==> src/rtl/hazard_controller.sv <==
// rtl/hazard_controller.sv - RAW hazard detection, operand forwarding, load-use stall and redirect flush control
module hazard_controller #(
    parameter int unsigned FLUSH_CYCLES = 1,
    parameter logic [1:0]  LOAD_WB_SEL  = 2'd0,
    parameter int unsigned CNT_W        = 32
) (
    input  logic             clk,
    input  logic             reset,
    input  logic [31:0]      i_id_inst,
    input  logic             i_id_valid,
    input  logic [31:0]      i_ex_inst,
    input  logic             i_ex_valid,
    input  logic             i_ex_reg_wr_en,
    input  logic [1:0]       i_ex_wb_sel,
    input  logic             i_ex_pc_sel,
    input  logic [4:0]       i_mem_rd,
    input  logic             i_mem_reg_wr_en,
    output logic             o_stall,
    output logic             o_bubble,
    output logic             o_flush,
    output logic [1:0]       o_fwd_a_sel,
    output logic [1:0]       o_fwd_b_sel,
    output logic [CNT_W-1:0] o_stall_count,
    output logic [CNT_W-1:0] o_flush_count
);

    localparam logic [6:0] OP_LUI    = 7'b0110111;
    localparam logic [6:0] OP_AUIPC  = 7'b0010111;
    localparam logic [6:0] OP_JAL    = 7'b1101111;
    localparam logic [6:0] OP_RTYPE  = 7'b0110011;
    localparam logic [6:0] OP_STORE  = 7'b0100011;
    localparam logic [6:0] OP_BRANCH = 7'b1100011;

    localparam logic [3:0] FLUSH_RELOAD = 4'(FLUSH_CYCLES - 1);
    localparam logic [1:0] FWD_RF  = 2'b00;
    localparam logic [1:0] FWD_MEM = 2'b01;
    localparam logic [1:0] FWD_WB  = 2'b10;

    typedef enum logic {RUN, FLUSH} state_t;

    state_t     state;
    logic [3:0] cnt;

    logic [6:0] id_op;
    logic [4:0] id_rs1;
    logic [4:0] id_rs2;
    logic [4:0] ex_rd;
    logic       rs1_used;
    logic       rs2_used;
    logic       ex_wr;
    logic       ex_is_load;
    logic       ex_hit_a;
    logic       ex_hit_b;
    logic       mem_hit_a;
    logic       mem_hit_b;
    logic       load_use;
    logic       taken;
    logic       flushing;
    logic       stall_now;
    logic [1:0] fwd_a_next;
    logic [1:0] fwd_b_next;

    logic inst_bits_unused;
    assign inst_bits_unused = ^{i_id_inst[31:25], i_id_inst[14:7], i_ex_inst[31:12], i_ex_inst[6:0]};

    assign id_op    = i_id_inst[6:0];
    assign id_rs1   = i_id_inst[19:15];
    assign id_rs2   = i_id_inst[24:20];
    assign ex_rd    = i_ex_inst[11:7];
    assign rs1_used = (id_op != OP_LUI) && (id_op != OP_AUIPC) && (id_op != OP_JAL);
    assign rs2_used = (id_op == OP_RTYPE) || (id_op == OP_STORE) || (id_op == OP_BRANCH);

    // Hits are qualified by a valid decode slot so an empty ID never forwards or stalls.
    assign ex_wr      = i_ex_valid && i_ex_reg_wr_en;
    assign ex_hit_a   = i_id_valid && rs1_used && (id_rs1 != 5'd0) && (id_rs1 == ex_rd) && ex_wr;
    assign ex_hit_b   = i_id_valid && rs2_used && (id_rs2 != 5'd0) && (id_rs2 == ex_rd) && ex_wr;
    assign mem_hit_a  = i_id_valid && rs1_used && (id_rs1 != 5'd0) && (id_rs1 == i_mem_rd) && i_mem_reg_wr_en;
    assign mem_hit_b  = i_id_valid && rs2_used && (id_rs2 != 5'd0) && (id_rs2 == i_mem_rd) && i_mem_reg_wr_en;
    assign ex_is_load = (i_ex_wb_sel == LOAD_WB_SEL);
    assign load_use   = ex_is_load && (ex_hit_a || ex_hit_b);
    assign taken      = i_ex_valid && i_ex_pc_sel;

    // A redirect always beats a load-use stall; outputs are forced low while reset is held.
    assign flushing  = reset && (taken || (state == FLUSH));
    assign stall_now = reset && load_use && !flushing;
    assign o_flush   = flushing;
    assign o_stall   = stall_now;
    assign o_bubble  = flushing || stall_now;

    always_comb begin
        fwd_a_next = FWD_RF;
        fwd_b_next = FWD_RF;
        if (!o_bubble) begin
            if (ex_hit_a && !ex_is_load) fwd_a_next = FWD_MEM;
            else if (mem_hit_a)          fwd_a_next = FWD_WB;
            if (ex_hit_b && !ex_is_load) fwd_b_next = FWD_MEM;
            else if (mem_hit_b)          fwd_b_next = FWD_WB;
        end
    end

    always_ff @(posedge clk or negedge reset) begin
        if (!reset) begin
            state         <= RUN;
            cnt           <= 4'd0;
            o_fwd_a_sel   <= FWD_RF;
            o_fwd_b_sel   <= FWD_RF;
            o_stall_count <= '0;
            o_flush_count <= '0;
        end else begin
            o_fwd_a_sel <= fwd_a_next;
            o_fwd_b_sel <= fwd_b_next;

            case (state)
                RUN: begin
                    if (taken && (FLUSH_CYCLES > 1)) begin
                        state <= FLUSH;
                        cnt   <= FLUSH_RELOAD;
                    end
                end
                FLUSH: begin
                    if (taken) begin
                        cnt <= FLUSH_RELOAD;
                    end else if (cnt == 4'd1) begin
                        state <= RUN;
                        cnt   <= 4'd0;
                    end else begin
                        cnt <= cnt - 4'd1;
                    end
                end
                default: begin
                    state <= RUN;
                    cnt   <= 4'd0;
                end
            endcase

            if (stall_now && !(&o_stall_count))
                o_stall_count <= o_stall_count + CNT_W'(1);
            if (flushing && !(&o_flush_count))
                o_flush_count <= o_flush_count + CNT_W'(1);
        end
    end

endmodule

==> config.mk <==
export PLATFORM = asap7
export DESIGN_NAME = hazard_controller
export DESIGN_NICKNAME = d
export VERILOG_FILES = /design/src/rtl/hazard_controller.sv
export SDC_FILE = /design/constraint.sdc
export NUM_CORES = 1
export LEC_CHECK = 0
export ABC_AREA = 0
export BUFFER_PORTS_ARGS = -buffer_cell BUFx2_ASAP7_75t_R
export CORE_MARGIN = 1
export CORE_UTILIZATION = 50
export CORNER = TC
export CTS_BUF_LIST = BUFx8_ASAP7_75t_R
export CTS_CLUSTER_DIAMETER = 20
export CTS_CLUSTER_SIZE = 24
export DETAILED_ROUTE_END_ITERATION = 7
export PLACE_DENSITY = 0.78
export SETUP_SLACK_MARGIN = 2.0
export SLEW_MARGIN = 40
export SYNTH_ARGS = -nofsm -noshare
export SYNTH_HDL_FRONTEND = slang
export SYNTH_SLANG_ARGS = --single-unit
==> constraint.sdc <==
# times in ps, capacitances in fF
create_clock -name clk -period 700 [get_ports clk]
set_clock_uncertainty 5 [all_clocks]
set_input_delay 70 -clock clk [delete_from_list [all_inputs] [get_ports clk]]
set_output_delay 70 -clock clk [all_outputs]
set_load 3 [all_outputs]
==> asap7_excerpts/config.mk <==
# Some lines of asap7/config.mk
# The design's config.mk overrides what is set with ?=.
export DONT_USE_CELLS          = *x1p*_ASAP7* *xp*_ASAP7*
export DONT_USE_CELLS          += SDF* ICG*
export MIN_ROUTING_LAYER       ?= M2
export MIN_CLK_ROUTING_LAYER   ?= M4
export MAX_ROUTING_LAYER       ?= M7
==> asap7_excerpts/tech.lef <==
# Some lines of asap7/lef/asap7_tech_1x_201209.lef
LAYER M2
  TYPE ROUTING ;
  DIRECTION HORIZONTAL ;
  WIDTH 0.018 ;
  PITCH 0.045 0.036 ;
END M2
LAYER M3
  TYPE ROUTING ;
  DIRECTION VERTICAL ;
  PITCH 0.036 ;
  WIDTH 0.018 ;
END M3
LAYER M4
  TYPE ROUTING ;
  DIRECTION HORIZONTAL ;
  PITCH 0.048 ;
  WIDTH 0.024 ;
END M4
LAYER M5
  TYPE ROUTING ;
  DIRECTION VERTICAL ;
  PITCH 0.048 ;
  WIDTH 0.024 ;
END M5
LAYER M6
  TYPE ROUTING ;
  DIRECTION HORIZONTAL ;
  PITCH 0.064 ;
  WIDTH 0.032 ;
END M6
LAYER M7
  TYPE ROUTING ;
  DIRECTION VERTICAL ;
  PITCH 0.064 ;
  WIDTH 0.032 ;
  TYPE ROUTING ;
  DIRECTION VERTICAL ;
END M7
# Some lines of asap7/lef/asap7sc7p5t_28_R_1x_220121a.lef
SITE asap7sc7p5t
  CLASS CORE ;
  SIZE 0.054 BY 0.270 ;
END asap7sc7p5t
==> asap7_excerpts/setRC.tcl <==
# Some lines of asap7/setRC.tcl
# Resistance in kohm and capacitance in fF, per um of wire. Final timing uses extracted values instead.
set_layer_rc -layer M2 -resistance 4.62311E-02 -capacitance 1.84542E-01
set_layer_rc -layer M3 -resistance 3.63251E-02 -capacitance 1.53955E-01
set_layer_rc -layer M4 -resistance 2.03083E-02 -capacitance 1.89434E-01
set_layer_rc -layer M5 -resistance 1.93005E-02 -capacitance 1.71593E-01
set_layer_rc -layer M6 -resistance 1.18619E-02 -capacitance 1.76146E-01
set_layer_rc -layer M7 -resistance 1.25311E-02 -capacitance 1.47030E-01
set_wire_rc -signal -resistance 3.23151E-02 -capacitance 1.73323E-01
set_wire_rc -clock -resistance 5.13971E-02 -capacitance 1.44549E-01
==> asap7_excerpts/cells.lib <==
/* Parts of the Liberty data used for synthesis and timing (excerpt, values as in the source). It
   holds, for a selection of cell families, the type with the most total area after synthesis (run
   1). It also covers part of the worst setup path after layout (run 1). Delay tables are given for
   some arcs of that path. Units and nominal conditions, the same in each file, are given once.
   Everything else is left out. */
/* asap7/lib/NLDM/asap7sc7p5t_INVBUF_RVT_TT_nldm_220122.lib.gz */
library (asap7sc7p5t_INVBUF_RVT_TT_nldm_211120) {
  delay_model : table_lookup;
  capacitive_load_unit (1,ff);
  leakage_power_unit : "1pW";
  time_unit : "1ps";
  voltage_unit : "1V";
  nom_temperature : 25;
  nom_voltage : 0.7;
  operating_conditions (PVT_0P7V_25C) {
    process : 1;
    temperature : 25;
    voltage : 0.7;
  }
  cell (INVx1_ASAP7_75t_R) {
    area : 0.04374;
    leakage_power () {
      value : 51.1588;
    }
    pin (Y) {
      direction : output;
      function : "!A";
    }
    pin (A) {
      direction : input;
      capacitance : 0.619928;
    }
  }
}
/* asap7/lib/NLDM/asap7sc7p5t_OA_RVT_TT_nldm_211120.lib.gz */
library (asap7sc7p5t_OA_RVT_TT_nldm_211120) {
  cell (OAI21x1_ASAP7_75t_R) {
    area : 0.11664;
    leakage_power () {
      value : 140.085;
    }
    pin (Y) {
      direction : output;
      function : "(!A1 * !A2) + (!B)";
    }
    pin (A1) {
      direction : input;
      capacitance : 1.1124;
    }
    pin (A2) {
      direction : input;
      capacitance : 0.952497;
    }
    pin (B) {
      direction : input;
      capacitance : 1.25069;
    }
  }
}
/* asap7/lib/NLDM/asap7sc7p5t_SEQ_RVT_TT_nldm_220123.lib */
library (asap7sc7p5t_SEQ_RVT_TT_nldm_220123) {
  lu_table_template (delay_template_7x7) {
    variable_1 : input_net_transition;
    variable_2 : total_output_net_capacitance;
  }
  cell (DFFASRHQNx1_ASAP7_75t_R) {
    area : 0.37908;
    leakage_power () {
      value : 288.555;
    }
    pin (QN) {
      direction : output;
      function : "IQN";
      timing () {
        related_pin : "CLK";
        timing_sense : non_unate;
        timing_type : rising_edge;
        cell_fall (delay_template_7x7) {
          index_1 ("5, 10, 20, 40, 80, 160, 320");
          index_2 ("0.72, 1.44, 2.88, 5.76, 11.52, 23.04, 46.08");
          values ( \
            "52.3163, 58.133, 67.2161, 80.6453, 102.26, 141.037, 216.121", \
            "54.0278, 59.8579, 68.9454, 82.3745, 103.994, 142.767, 217.848", \
            "57.3852, 63.2169, 72.3062, 85.7377, 107.359, 146.133, 221.215", \
            "63.0432, 68.8819, 77.9739, 91.4094, 113.046, 151.79, 226.828", \
            "71.2421, 77.1001, 86.1947, 99.6339, 121.274, 160.028, 235.072", \
            "82.509, 88.3227, 97.4044, 110.844, 132.466, 171.227, 246.26", \
            "97.6352, 103.419, 112.47, 125.896, 147.549, 186.348, 261.403" \
          );
        }
      }
    }
    pin (CLK) {
      direction : input;
      capacitance : 0.462899;
    }
    pin (D) {
      direction : input;
      capacitance : 0.561679;
    }
    pin (RESETN) {
      direction : input;
      capacitance : 0.73979;
    }
    pin (SETN) {
      direction : input;
      capacitance : 1.07945;
    }
    ff (IQN,IQNN) {
      clear : "!SETN";
      clocked_on : "CLK";
      next_state : "!D";
      preset : "!RESETN";
    }
  }
}
/* asap7/lib/NLDM/asap7sc7p5t_SIMPLE_RVT_TT_nldm_211120.lib.gz */
library (asap7sc7p5t_SIMPLE_RVT_TT_nldm_211120) {
  lu_table_template (delay_template_7x7_x1) {
    variable_1 : input_net_transition;
    variable_2 : total_output_net_capacitance;
  }
  cell (OR2x2_ASAP7_75t_R) {
    area : 0.08748;
    pin (Y) {
      direction : output;
      function : "(A) + (B)";
      timing () {
        related_pin : "B";
        timing_sense : positive_unate;
        timing_type : combinational;
        cell_fall (delay_template_7x7_x1) {
          index_1 ("5, 10, 20, 40, 80, 160, 320");
          index_2 ("1.44, 2.88, 5.76, 11.52, 23.04, 46.08, 92.16");
          values ( \
            "22.7402, 26.1801, 31.8515, 41.8772, 60.9155, 98.477, 173.418", \
            "24.0987, 27.5225, 33.2169, 43.2571, 62.3079, 99.8879, 174.817", \
            "27.3217, 30.7461, 36.4453, 46.491, 65.5452, 103.114, 178.033", \
            "33.2661, 36.7419, 42.4701, 52.54, 71.5134, 109.112, 184.046", \
            "41.655, 45.286, 51.1951, 61.4608, 80.6826, 118.15, 193.069", \
            "53.1033, 57.0376, 63.2255, 73.6393, 92.5639, 130.781, 205.428", \
            "68.0405, 72.4828, 79.3239, 90.0236, 109.318, 146.76, 221.716" \
          );
        }
      }
    }
    pin (A) {
      direction : input;
      capacitance : 0.506717;
    }
    pin (B) {
      direction : input;
      capacitance : 0.520764;
    }
  }
  cell (OR3x1_ASAP7_75t_R) {
    area : 0.08748;
    leakage_power () {
      value : 98.7865;
    }
    pin (Y) {
      direction : output;
      function : "(A) + (B) + (C)";
    }
    pin (A) {
      direction : input;
      capacitance : 0.591509;
    }
    pin (B) {
      direction : input;
      capacitance : 0.553062;
    }
    pin (C) {
      direction : input;
      capacitance : 0.553348;
    }
  }
  cell (XNOR2x2_ASAP7_75t_R) {
    area : 0.16038;
    leakage_power () {
      value : 236.537;
    }
    pin (Y) {
      direction : output;
      function : "(A * B) + (!A * !B)";
    }
    pin (A) {
      direction : input;
      capacitance : 0.972655;
    }
    pin (B) {
      direction : input;
      capacitance : 0.940348;
    }
  }
}
== Yosys cells after proc, flatten, opt, wreduce, memory -nomap -nowiden ==
Cells that the tools add are included.

* Bits in latches: 0
* Memories: 0
* Bits of input ports: 78
* Register bits: 73
* Memory bits (writable): 0
* ROM bits: 0

* $lt $le $gt $ge: 0
* Shift-type cells: 0
* Multiplexer cells: 11
* Multiply operators: 0
* Equality and inequality tests: 11
* Bitwise operators: 0
* Reductions and logical operators: 38
* Add/subtract/negate cells: 3
* Divide/modulo/power cells: 0

{| class="wikitable"
|+ Operators by type and width
! kind !! count
|-
| $add A32 B1 Y32 const B || 2
|-
| $reduce_and A32 Y1 || 2
|-
| $logic_and A1 B1 Y1 || 24
|-
| $eq A5 B5 Y1 || 4
|-
| $eq A7 B6 Y1 const B || 2
|-
| $mux W2 || 6
|-
| $reduce_bool A5 Y1 || 2
|-
| $mux W4 || 2
|-
| $eq A7 B7 Y1 const B || 1
|-
| $ne A7 B5 Y1 const B || 1
|-
| $ne A7 B6 Y1 const B || 1
|-
| $ne A7 B7 Y1 const B || 1
|-
| $logic_or A1 B1 Y1 || 5
|-
| $eq A4 B1 Y1 const B || 1
|-
| $logic_not A1 Y1 || 4
|-
| $sub A4 B1 Y4 const B || 1
|-
| $mux W1 || 3
|-
| $logic_not A2 Y1 || 1
|}

== Logic depth before layout (Yosys ltp) ==
Gate-level depths: netlist (run 1).

* Depth in word-level cells: 13
* Depth in mapped cells: 8
* Gate-level depth less buffers: 7

== Worst setup path before layout (run 1) ==
Ideal clock, no wire load.

* Kind: register to register
* Start: register o_flush_count[1]
* End: register o_flush_count[29]
* Required time: 666.7 ps
* Data arrival time: 390.5 ps
* Path slack: 276.2 ps
* Stages on the path, launching flop included: 9
* Path buffers: 1
* Path through: DFFASRHQNx1 OR5x1 OR5x1 OR3x1 OR5x1 OR2x2 BUFx6f OR3x1 XNOR2x1

* Longest elaborated chain between the ends: 3

{| class="wikitable"
|+ Ends and longest elaborated chain
! element !! line !! source
|-
| start, declared || 24 || <nowiki>output logic [CNT_W-1:0] o_flush_count</nowiki>
|-
| start signal, assigned || 139 || <nowiki>o_flush_count <= o_flush_count + CNT_W'(1);</nowiki>
|-
| branches (longest 3 deep; another with $add A32 B1 Y32) || n/a ||
|}

Parallel ways; which one is timed is not known.
A chain may end at the register's enable or synchronous reset.

== Worst setup path after layout (run 1) ==
* Start: register o_flush_count[1]
* End: register o_flush_count[27]

Same word-level chain as after synthesis.

== Use of the excerpt's cells after synthesis (run 1) ==
{| class="wikitable"
|+ Instances and area
! library cell !! count !! area (um2)
|-
| DFFASRHQNx1 || 73 || 27.673
|-
| XNOR2x2 || 60 || 9.623
|-
| INVx1 || 82 || 3.587
|-
| OR3x1 || 33 || 2.887
|-
| OAI21x1 || 16 || 1.866
|-
| OR2x2 || 14 || 1.225
|-
| other types (19) || 124 || 12.495
|-
| all cells || 402 || 59.355
|}

== Slew, load and delay along the final worst setup path (run 1) ==
Loads are pin plus wire capacitance. Wire resistance can move a delay away from a plain table lookup.

* Kind: register to register
* Launch clock arrival: 52.3 ps

{| class="wikitable"
|+ Arc by arc
! library cell !! pins !! transitions !! input wire delay (ps) !! input transition (ps) !! fanout !! load (fF) !! arc delay (ps) !! arrival at the output (ps)
|-
| DFFASRHQNx1 || CLK -> QN || rise -> fall || 0.0 || 15.1 || 5 || 3.97 || 75.6 || 127.9
|-
| OR5x1 || B -> Y || fall -> fall || 0.3 || 46.8 || 4 || 3.10 || 61.8 || 190.0
|-
| OR5x1 || E -> Y || fall -> fall || 0.2 || 34.0 || 5 || 3.97 || 66.7 || 257.0
|-
| OR3x1 || B -> Y || fall -> fall || 0.6 || 40.9 || 2 || 1.72 || 40.3 || 297.9
|-
| OR5x1 || E -> Y || fall -> fall || 0.1 || 19.5 || 6 || 5.22 || 69.1 || 367.1
|-
| OR2x2 || B -> Y || fall -> fall || 0.6 || 49.8 || 6 || 5.57 || 43.8 || 411.6
|-
| OR3x1 || C -> Y || fall -> fall || 0.8 || 26.8 || 2 || 1.70 || 37.0 || 449.3
|-
| AOI21x1 || A2 -> Y || fall -> rise || 0.2 || 19.4 || 1 || 0.63 || 13.6 || 463.1
|}

* Data arrival time: 463.1 ps
* Required time: 728.4 ps
* Path slack: 265.3 ps

==> metrics.txt, run 1 <==
CTS Buf Count 9; setup tns final 0 ps; most frequent cells in the layout BUFx2 (106), INVx1 (84), DFFASRHQNx1 (73), TIEHIx1 (73), XNOR2x2 (60); post-CTS setup buffer count 0; Hold Crit Class in2async; clock network fraction of design power 35.8%; Cell Area, Synth 59.4 um^2; Clock Path Buffers 2; P&R area growth vs syn 26.1%; commonest non-fill, non-tap cell in the layout BUFx2; number of global-route vias before repair 4,057; drc violations 0; Die X 12.9 um; startpoint types flip-flop; simple-gate share of the synthesized area between 20 and 25%; DRT iter0 DRCs 70; WP data required 728 ps; power density over the cells approximately 3800 nW/um^2; synth unique cells 25; Die Y 12.9 um; Place WS 241 ps; Logic pwr share 22.1%; adder-cell share of the synthesized area 0%; post-DP HPWL slightly below 900 um; First-pass DRT Iterations 3; final core occ 63.8%; FP Rows 40; final hold vios 0; Routed WL 1.13 mm; outcome completed; Reg power frac between 40% and 50%; Power Internal 0.000197 W; TritonCTS clock tree done; XOR/XNOR Fraction of Synth Area 16.8%; Worst-Skew Late Latency between 50 and 60 ps; Starting Density 50.6%; IO Count ~150; CP Class reg2reg; Worst Path Arrival 463 ps; final slew viol count 0; core region area 117 um^2; post-DR vias/cell 6.35; Slew HR 50.0%; Seq/Total Area, Yosys 46.6%; endpoint class of the critical path flip-flop; average footprint of a synthesized cell 0.148 um^2; # clock sinks 73; max frequency ~2300 MHz; Clock Root Buffer BUFx8; fraction of layout cells with a size suffix above 1 36.5%; Pleak 57.2 nW; Peak supply drop just under 3 mV; PortBufs about 110; Pwr Total 0.000284 W; RSZ-0062 raised after global routing no; switching pwr 0.0000870 W; CP max FO 6; Routed Antenna Nets 0; nets@finish 667; sw frac 30.7%; Final Critical Period between 400 and 500 ps; largest net degree at the start of global routing 65; global-route wire length before repair 1.86 mm; actual slew at the worst max-slew pin 160 ps; fin worst setup slack around 270 ps; ratio of final minimum period to clock period 62.1%; Yosys warnings 1; Max Cap Viol 0; gr ovfl total 0; Antenna diodes 0; compound-cell area share of the yosys netlist 7.69%; # setup viols final 0; Hold Buf Count CTS 0; PostCTS Resize Cnt 0; FF+latch count, synth 73; die area 166 um^2; clock-pin slew on the worst setup and hold paths about 15 ps; H-tree depth 3; GP Congestion approximately 0.57; routed len/inst roughly 1.7 um; Total Routing Usage GR under 10%; main combinational cell family by area after synthesis simple AND/OR/NAND/NOR gates; Syn Inst Count 402; vias 4,280
## final cells by class
cell class / instances / area (um^2)
clock buffer: 12 / 2.10
clock inverter: 4 / 0.219
fill: 646 / 42.4
inverter: 82 / 3.59
multi-input combinational: 241 / 27.6
sequential: 73 / 27.7
tap: 80 / 2.33
tie: 73 / 3.19
timing repair buffer: 109 / 8.12
## power groups by stage
stage | combinational, W | sequential [W] | clock [W]
final | 0.0000628 | 0.000119 | 0.000102
after global routing | 0.0000661 | 0.000120 | 0.000107
after CTS | 0.0000632 | 0.000119 | 0.000103
after detailed placement | 0.0000631 | 0.000121 | 0
after global placement | 0.0000618 | 0.000121 | 0
after floorplan | 0.0000444 | 0.000120 | 0
## kinds of logic (layout without fill, tap and decap cells)
family	Yosys count	after routing
other	1	73
AO/OA/AOI/OAI	41	41
AND/OR/NAND/NOR	138	138
buffers and inverters	87	207
flip-flops	73	73
XOR/XNOR	62	62
## state kept, by name (all words and copies together) (netlist names)
signal / count
o_fwd_b_sel: 2
state: 1
o_flush_count: 32
cnt: 4
o_fwd_a_sel: 2
o_stall_count: 32
## synth_stat cells
cell / instances / area [um^2]
AOI21x1: 7 / 0.816
AO21x1: 9 / 0.787
AND3x1: 12 / 1.05
OA21x2: 2 / 0.204
XNOR2x1: 2 / 0.350
OAI21x1: 16 / 1.87
OR2x2: 14 / 1.22
DFFASRHQNx1: 73 / 27.7
OA211x2: 2 / 0.233
BUFx2: 4 / 0.292
OR5x1: 12 / 1.40
INVx1: 82 / 3.59
AND2x2: 16 / 1.40
AO22x1: 1 / 0.131
NAND2x1: 6 / 0.525
BUFx6f: 1 / 0.146
OR4x1: 20 / 2.04
AO32x1: 2 / 0.233
AND4x1: 10 / 1.02
NOR3x1: 3 / 0.481
OR3x1: 33 / 2.89
XNOR2x2: 60 / 9.62
AOI22x1: 2 / 0.292
NOR2x1: 12 / 1.05
TIEHIx1: 1 / 0.0437
## metrics by stage
stage | instance area, um^2 | hold slack (ps) | cells
floorplan | 62.5 | 43.8 | 474
global placement | 72.2 | 54.5 | 656
detailed placement | 72.2 | 55.5 | 656
CTS | 74.5 | 11.1 | 672
global route | 74.8 | 10.7 | 674
finish | 74.8 | 13.7 | 674
## worst max-delay path, stage by stage (launching register included)
cell	delay, ps
DFFASRHQNx1	76
OR5x1	62
OR5x1	67
OR3x1	40
OR5x1	69
OR2x2	44
OR3x1	37
AOI21x1	14
## routing by layer
layer / routed length [um] / GRT usage (%)
M3: 540 / 16.7
M7: 0 / 0
M4: 129 / 3.66
M6: 0 / 0
M5: 53 / 3.63
M2: 404 / 18.3
## path summary, 6_finish.rpt
kind	from	endpoint	slack, ps	cells past startpoint
min in group clk	i_mem_reg_wr_en	o_fwd_a_sel[1]$_DFF_PN0_	30	2
max in group asynchronous	reset	o_stall_count[17]$_DFFE_PN0P_	556	2
worst max-delay path	o_flush_count[1]$_DFFE_PN0P_	o_flush_count[27]$_DFFE_PN0P_	265	7
worst min-delay path	reset	o_flush_count[6]$_DFFE_PN0P_	14	1
worst max register to register	o_flush_count[1]$_DFFE_PN0P_	o_flush_count[27]$_DFFE_PN0P_	265	7
worst min register to register	o_flush_count[31]$_DFFE_PN0P_	o_flush_count[31]$_DFFE_PN0P_	56	1
No activity file was read; power rests on OpenSTA's default activity.
==> run 2: changes to the inputs <==
CORE_UTILIZATION = 49   (was 50)
PLACE_DENSITY = 0.8   (was 0.78)
clock period = 360 ps   (was 700 ps; I/O delays follow)
==> run 2 against run 1 <==
  * The run now ends with setup timing unresolved
  * Sequential share of layout area shrank 1.5 points
  * Critical path depth unchanged
  * Register-to-register slack lost 270 ps
  * Final cell count is 6.1% higher
  * Die area up 1.7%
  * Fmax grew 19%
  * Largest cell class unchanged
  * Largest power group unchanged
==> metrics.txt, run 2 (same netlist as run 1, synthesis figures left out) <==
most frequent cells in the layout BUFx2 (109), INVx1 (85), DFFASRHQNx1 (73), TIEHIx1 (73), XNOR2x2 (60); clock network fraction of design power a little under a third; CTS Buf Count 9; Hold Crit Class in2async; switching pwr ~0.00017 W; Pleak 64.0 nW; Logic pwr share a little over a quarter; max frequency 2730 MHz; start point of the critical path o_flush_count[0]$_DFFE_PN0P_; r2r setup slk -7 ps; fill count 656; P&R area growth vs syn 31.6%; final slew viol count 0; post-DR vias/cell 6.15; Reg power frac 41.7%; register area 27.7 um^2; Antenna diodes 0; number of global-route vias before repair around 4.3k; R2R Path Start o_flush_count[0]$_DFFE_PN0P_; ratio of final minimum period to clock period 102%; FP Rows 40; Largest regs o_flush_count: 32 flops, o_stall_count: 32 flops, cnt: 4 flops; largest net degree at the start of global routing 73; Peak supply drop 4.97 mV; core region area ~120 um^2; Total Routing Usage GR under 10%; clock-pin slew on the worst setup and hold paths 15 ps; final core occ about two thirds; Slew HR roughly 48%; Starting Density 50.1%; Slowest Stage Delay on Critical Path 60 ps; Power Internal between 0.0003 and 0.0004 W; CP bufs+invs 0; Routed Antenna Nets 0; Clock Path Buffers 2; CP Class reg2reg; # setup viols final 6; actual slew at the worst max-slew pin 168 ps; IO Count around 150; Die X 13.0 um; routed wl M4 128 um; Most Frequent Cell on Critical Path OR5x1; Worst-Skew Late Latency between 50 and 60 ps; area of placed instances about 75 um^2; outcome finished with violations; CP delay by family, top simple AND/OR/NAND/NOR gates; die area about 170 um^2; nets@finish 708; GP Congestion about 0.57; drc violations 0; Worst Path Arrival 395 ps; vias roughly 4.4k; # clock sinks 73; endpoint class of the critical path flip-flop; slowest CP cell OR5x1; M3 wire len 620 um; WP data required around 390 ps; M2 WL 434 um; post-DP HPWL 967 um; Routed WL 1.22 mm; final hold vios 0; fin worst setup slack -6.66 ps; startpoint types flip-flop; routed len/inst 1.71 um; PortBufs 106; CP max FO 5; Clock Root Buffer BUFx8; footprint of the multi-input gates 27.6 um^2; crit path cell chain OR5x1 > OR5x1 > OR3x1 > OR5x1 > OR2x2 > OR3x1 > XNOR2x1; design area 78.1 um^2; power density over the cells 6950 nW/um^2; DRT iter0 DRCs 81; Max Cap Viol 0; fraction of layout cells with a size suffix above 1 40.8%; sw frac 32.2%; TritonCTS clock tree done; gr ovfl total 0; commonest non-fill, non-tap cell in the layout BUFx2; global-route wire length before repair 1.97 mm; Final Critical Period roughly 370 ps; H-tree depth 3; Die Y 13.0 um; First-pass DRT Iterations 3; RSZ-0062 raised after global routing yes; violated checks setup timing
-- run 2: cell types whose count changed in the layout (fill, tap and decap cells not counted), sizes merged --
cell	change
BUF	+38
INV	+3
-- run 2: worst paths after layout --
| kind | end | cells after the start |
|---|---|---|
| max in group asynchronous | o_stall_count[28]$_DFFE_PN0P_ | 3 |
| setup reg to reg | o_flush_count[29]$_DFFE_PN0P_ | 7 |
| hold reg to reg | o_flush_count[31]$_DFFE_PN0P_ | 1 |
| setup / recovery | o_flush_count[29]$_DFFE_PN0P_ | 7 |
| hold / removal | state$_DFF_PN0_ | 3 |
| min in group clk | o_fwd_b_sel[1]$_DFF_PN0_ | 3 |
-- run 2: layer usage --
layer	share of wire, %	GRT usage (%)
M2	35	18.7
M6	0	0
M5	3.4	2.84
M4	10	3.80
M7	0	0
M3	51	18.6
-- run 2: timing repair --
| item | 4_1_cts | 5_1_grt |
|---|---|---|
| setup buffers | 2 | 3 |
| resized for setup | 1 | 6 |
| endpoints found under the hold margin | 3 | 0 |
| setup endpoints to repair | 13 | 30 |
| hold buffers | 3 | 0 |
| pin swaps | 6 | 7 |
| gates cloned | 0 | 2 |
-- run 2: final cells by class --
| cell class | instances | area share (%) |
|---|---|---|
| flip-flops and latches | 73 | 35.4 |
| clock inverters | 7 | 0.467 |
| multi-input cells | 241 | 35.4 |
| well taps | 80 | 2.99 |
| repair buffers | 150 | 15.0 |
| tie cells | 73 | 4.09 |
| clock buffers | 9 | 2.02 |
| inverters | 82 | 4.59 |
-- run 2: through the flow --
step	power [W]	cells	setup slack [ps]	setup TNS, ps	hold slack (ps)
2_1_floorplan	0.000319	474	-58.0	-441	9.84
3_3_place_gp	0.000370	689	-17.7	-93.7	25.4
3_5_place_dp	0.000374	689	-21.8	-134	26.1
4_1_cts	0.000544	710	-11.6	-62.9	6.65
5_1_grt	0.000562	715	-16.4	-116	5.76
6_report	0.000543	715	-6.66	-30.5	7.65
-- run 2: power groups by stage --
stage               registers [W]  clock network (W)  logic (W)
floorplan                0.000232                  0  0.0000863
global placement         0.000229                  0   0.000141
detailed placement       0.000230                  0   0.000144
CTS                      0.000226           0.000174   0.000144
global route             0.000227           0.000183   0.000151
finish                   0.000226           0.000173   0.000144
-- run 2: worst reg2reg max path, stage delays in order (launching register included) --
cell         delay (ps)
DFFASRHQNx1          60
OR5x1                54
OR5x1                46
OR3x1                35
OR5x1                61
OR2x2                37
OR3x1                36
XNOR2x1              14
==> run 3: changes to the inputs <==
CELL_PAD_IN_SITES_DETAIL_PLACEMENT = 0   (was not set)
CELL_PAD_IN_SITES_GLOBAL_PLACEMENT = 1   (was not set)
CORE_UTILIZATION = 38   (was 49)
PLACE_DENSITY = 0.79   (was 0.8)
==> run 3 against run 2 <==
  * The run still ends with setup timing unresolved
  * Critical endpoint is now o_flush_count[22]$_DFFE_PN0P_
  * Final area increased by 1.7%
  * Power increased by 2.0%
  * Sequential share of layout area decreased by 0.59 points
==> metrics.txt, run 3 (same netlist as run 1, synthesis figures left out) <==
Post-Layout Cell Count between 700 and 800; Reg-to-Reg End o_flush_count[22]$_DFFE_PN0P_; # clock sinks 73; Power Internal about 0.00038 W; Die Y around 14 um; Pleak 66.7 nW; largest net degree at the start of global routing 38; P&R area growth vs syn 33.8%; power density over the cells 6970 nW/um^2; CP max FO 4; final hold vios 0; Antenna diodes 0; setup tns final -39.5 ps; design area around 79 um^2; WHS 8.94 ps; r2r setup slk -8 ps; Clock Root Buffer BUFx8; Starting Density 39.3%; violated checks setup timing; Largest regs o_flush_count: 32 flops, o_stall_count: 32 flops, cnt: 4 flops; Worst-Skew Late Latency 54 ps; Hold Crit Class in2reg; CP Class reg2reg; switching pwr 0.000177 W; register area 27.7 um^2; most frequent cells in the layout BUFx2 (108), INVx1 (82), DFFASRHQNx1 (73), TIEHIx1 (73), XNOR2x2 (60); fraction of layout cells with a size suffix above 1 42.2%; Max Cap Viol 0; RSZ-0062 raised after global routing yes; Peak supply drop around 2.4 mV; Clock Path Buffers 2; DRT iter0 DRCs 71; Slew HR 63.8%; Pwr Total 0.000554 W; ratio of final minimum period to clock period 102%; R2R Path Start o_flush_count[0]$_DFFE_PN0P_; R2R cell count 7; startpoint types flip-flop; Final Critical Period 368 ps; final slew viol count 0; max frequency 2720 MHz; Worst Hold End o_fwd_a_sel[1]$_DFF_PN0_; placed cell count 709; Die X 14.5 um; fin worst setup slack -7.77 ps; clock-pin slew on the worst setup and hold paths 16 ps; area of placed instances ~76 um^2; IO Count 149; Logic pwr share 26.1%; clock network fraction of design power 33.2%; H-tree depth 3; endpoint class of the critical path flip-flop; post-DP HPWL approximately 1000 um; outcome finished with violations; # setup viols final 7; number of global-route vias before repair 4,333; actual slew at the worst max-slew pin 116 ps; First-pass DRT Iterations 4; Routed Antenna Nets 0; global-route wire length before repair 1.98 mm; die area between 200 and 250 um^2; Total Routing Usage GR approximately 7.3%; commonest non-fill, non-tap cell in the layout BUFx2; FP Rows 45; Worst Path Arrival 399 ps; footprint of the multi-input gates around 28 um^2; PortBufs 106; WP data required 391 ps; Routed WL about 1.3 mm; nets@finish 719; routed len/inst 1.70 um; TritonCTS clock tree done; fill count roughly 840; Reg power frac ~41%; Hold Path Stages 3; core region area 151 um^2; hold path start i_ex_wb_sel[1]; gr ovfl total 0; vias 4,458; drc violations 0; post-DR vias/cell 6.07; sw frac 31.9%; CTS Buf Count 9; GP Congestion 0.554
run 3: cell count changes in the layout (fill, tap and decap cells not counted), sizes merged:
cell	delta
BUF	+12
INV	-2
run 3: per-stage QoR:
stage / utilization (%) / worst slack, ps
3_3_place_gp: 50.6 / -9.70
4_1_cts: 52.2 / -8.65
3_5_place_dp: 50.6 / -12.9
5_1_grt: 52.6 / -16.3
2_1_floorplan: - / -58.0
6_report: 52.6 / -7.77
run 3: critical path, stage by stage (launching register included):
cell and delay [ps]:
DFFASRHQNx1 61, OR5x1 54, OR5x1 46, OR3x1 35, OR5x1 59, BUFx3 28, OR3x1 31, XNOR2x2 30
run 3: layout make-up:
type | instances | share of cell area, %
Multi-Input combinational cell | 241 | 34.8
Tap cell | 90 | 3.30
Clock buffer | 10 | 2.20
Tie cell | 73 | 4.02
Sequential cell | 73 | 34.8
Inverter | 82 | 4.55
Timing Repair Buffer | 161 | 15.9
Clock inverter | 5 | 0.367
run 3: repair_timing:
item                                    in CTS  in global routing
endpoints found under the setup margin      11                 23
pin swaps                                    8                  8
gates resized for setup                      0                  6
cloned                                       0                  2
setup buffers                                3                  5
hold endpoints to repair                     2                  0
hold buffers                                 1                  0
run 3: power groups by stage:
stage          clock [W]  sequential (W)  combinational, W
2_1_floorplan          0        0.000232         0.0000863
4_1_cts         0.000188        0.000225          0.000145
5_1_grt         0.000196        0.000227          0.000152
3_5_place_dp           0        0.000229          0.000145
6_report        0.000184        0.000225          0.000144
3_3_place_gp           0        0.000229          0.000143
run 3: per-layer routing:
layer,up-vias,track usage [%],wire length [um]
M7,-,0,0
M6,0,0,0
M5,0,2.99,57
M4,58,3.62,125
M3,222,14.3,604
M2,2461,14.9,464
M1,1717,-,-
run 3: worst max-delay path by stage:
stage / cells after the start / startpoint / slack (ps) / to
6_report: 7 / o_flush_count[0]$_DFFE_PN0P_ / -8 / o_flush_count[22]$_DFFE_PN0P_
3_5_place_dp: 7 / o_flush_count[1]$_DFFE_PN0P_ / -13 / o_flush_count[27]$_DFFE_PN0P_
2_1_floorplan: 8 / o_flush_count[1]$_DFFE_PN0P_ / -58 / o_flush_count[29]$_DFFE_PN0P_
4_1_cts: 8 / o_flush_count[0]$_DFFE_PN0P_ / -9 / o_flush_count[26]$_DFFE_PN0P_
5_1_grt: 8 / o_flush_count[0]$_DFFE_PN0P_ / -16 / o_flush_count[26]$_DFFE_PN0P_
3_3_place_gp: 7 / o_flush_count[3]$_DFFE_PN0P_ / -10 / o_flush_count[22]$_DFFE_PN0P_
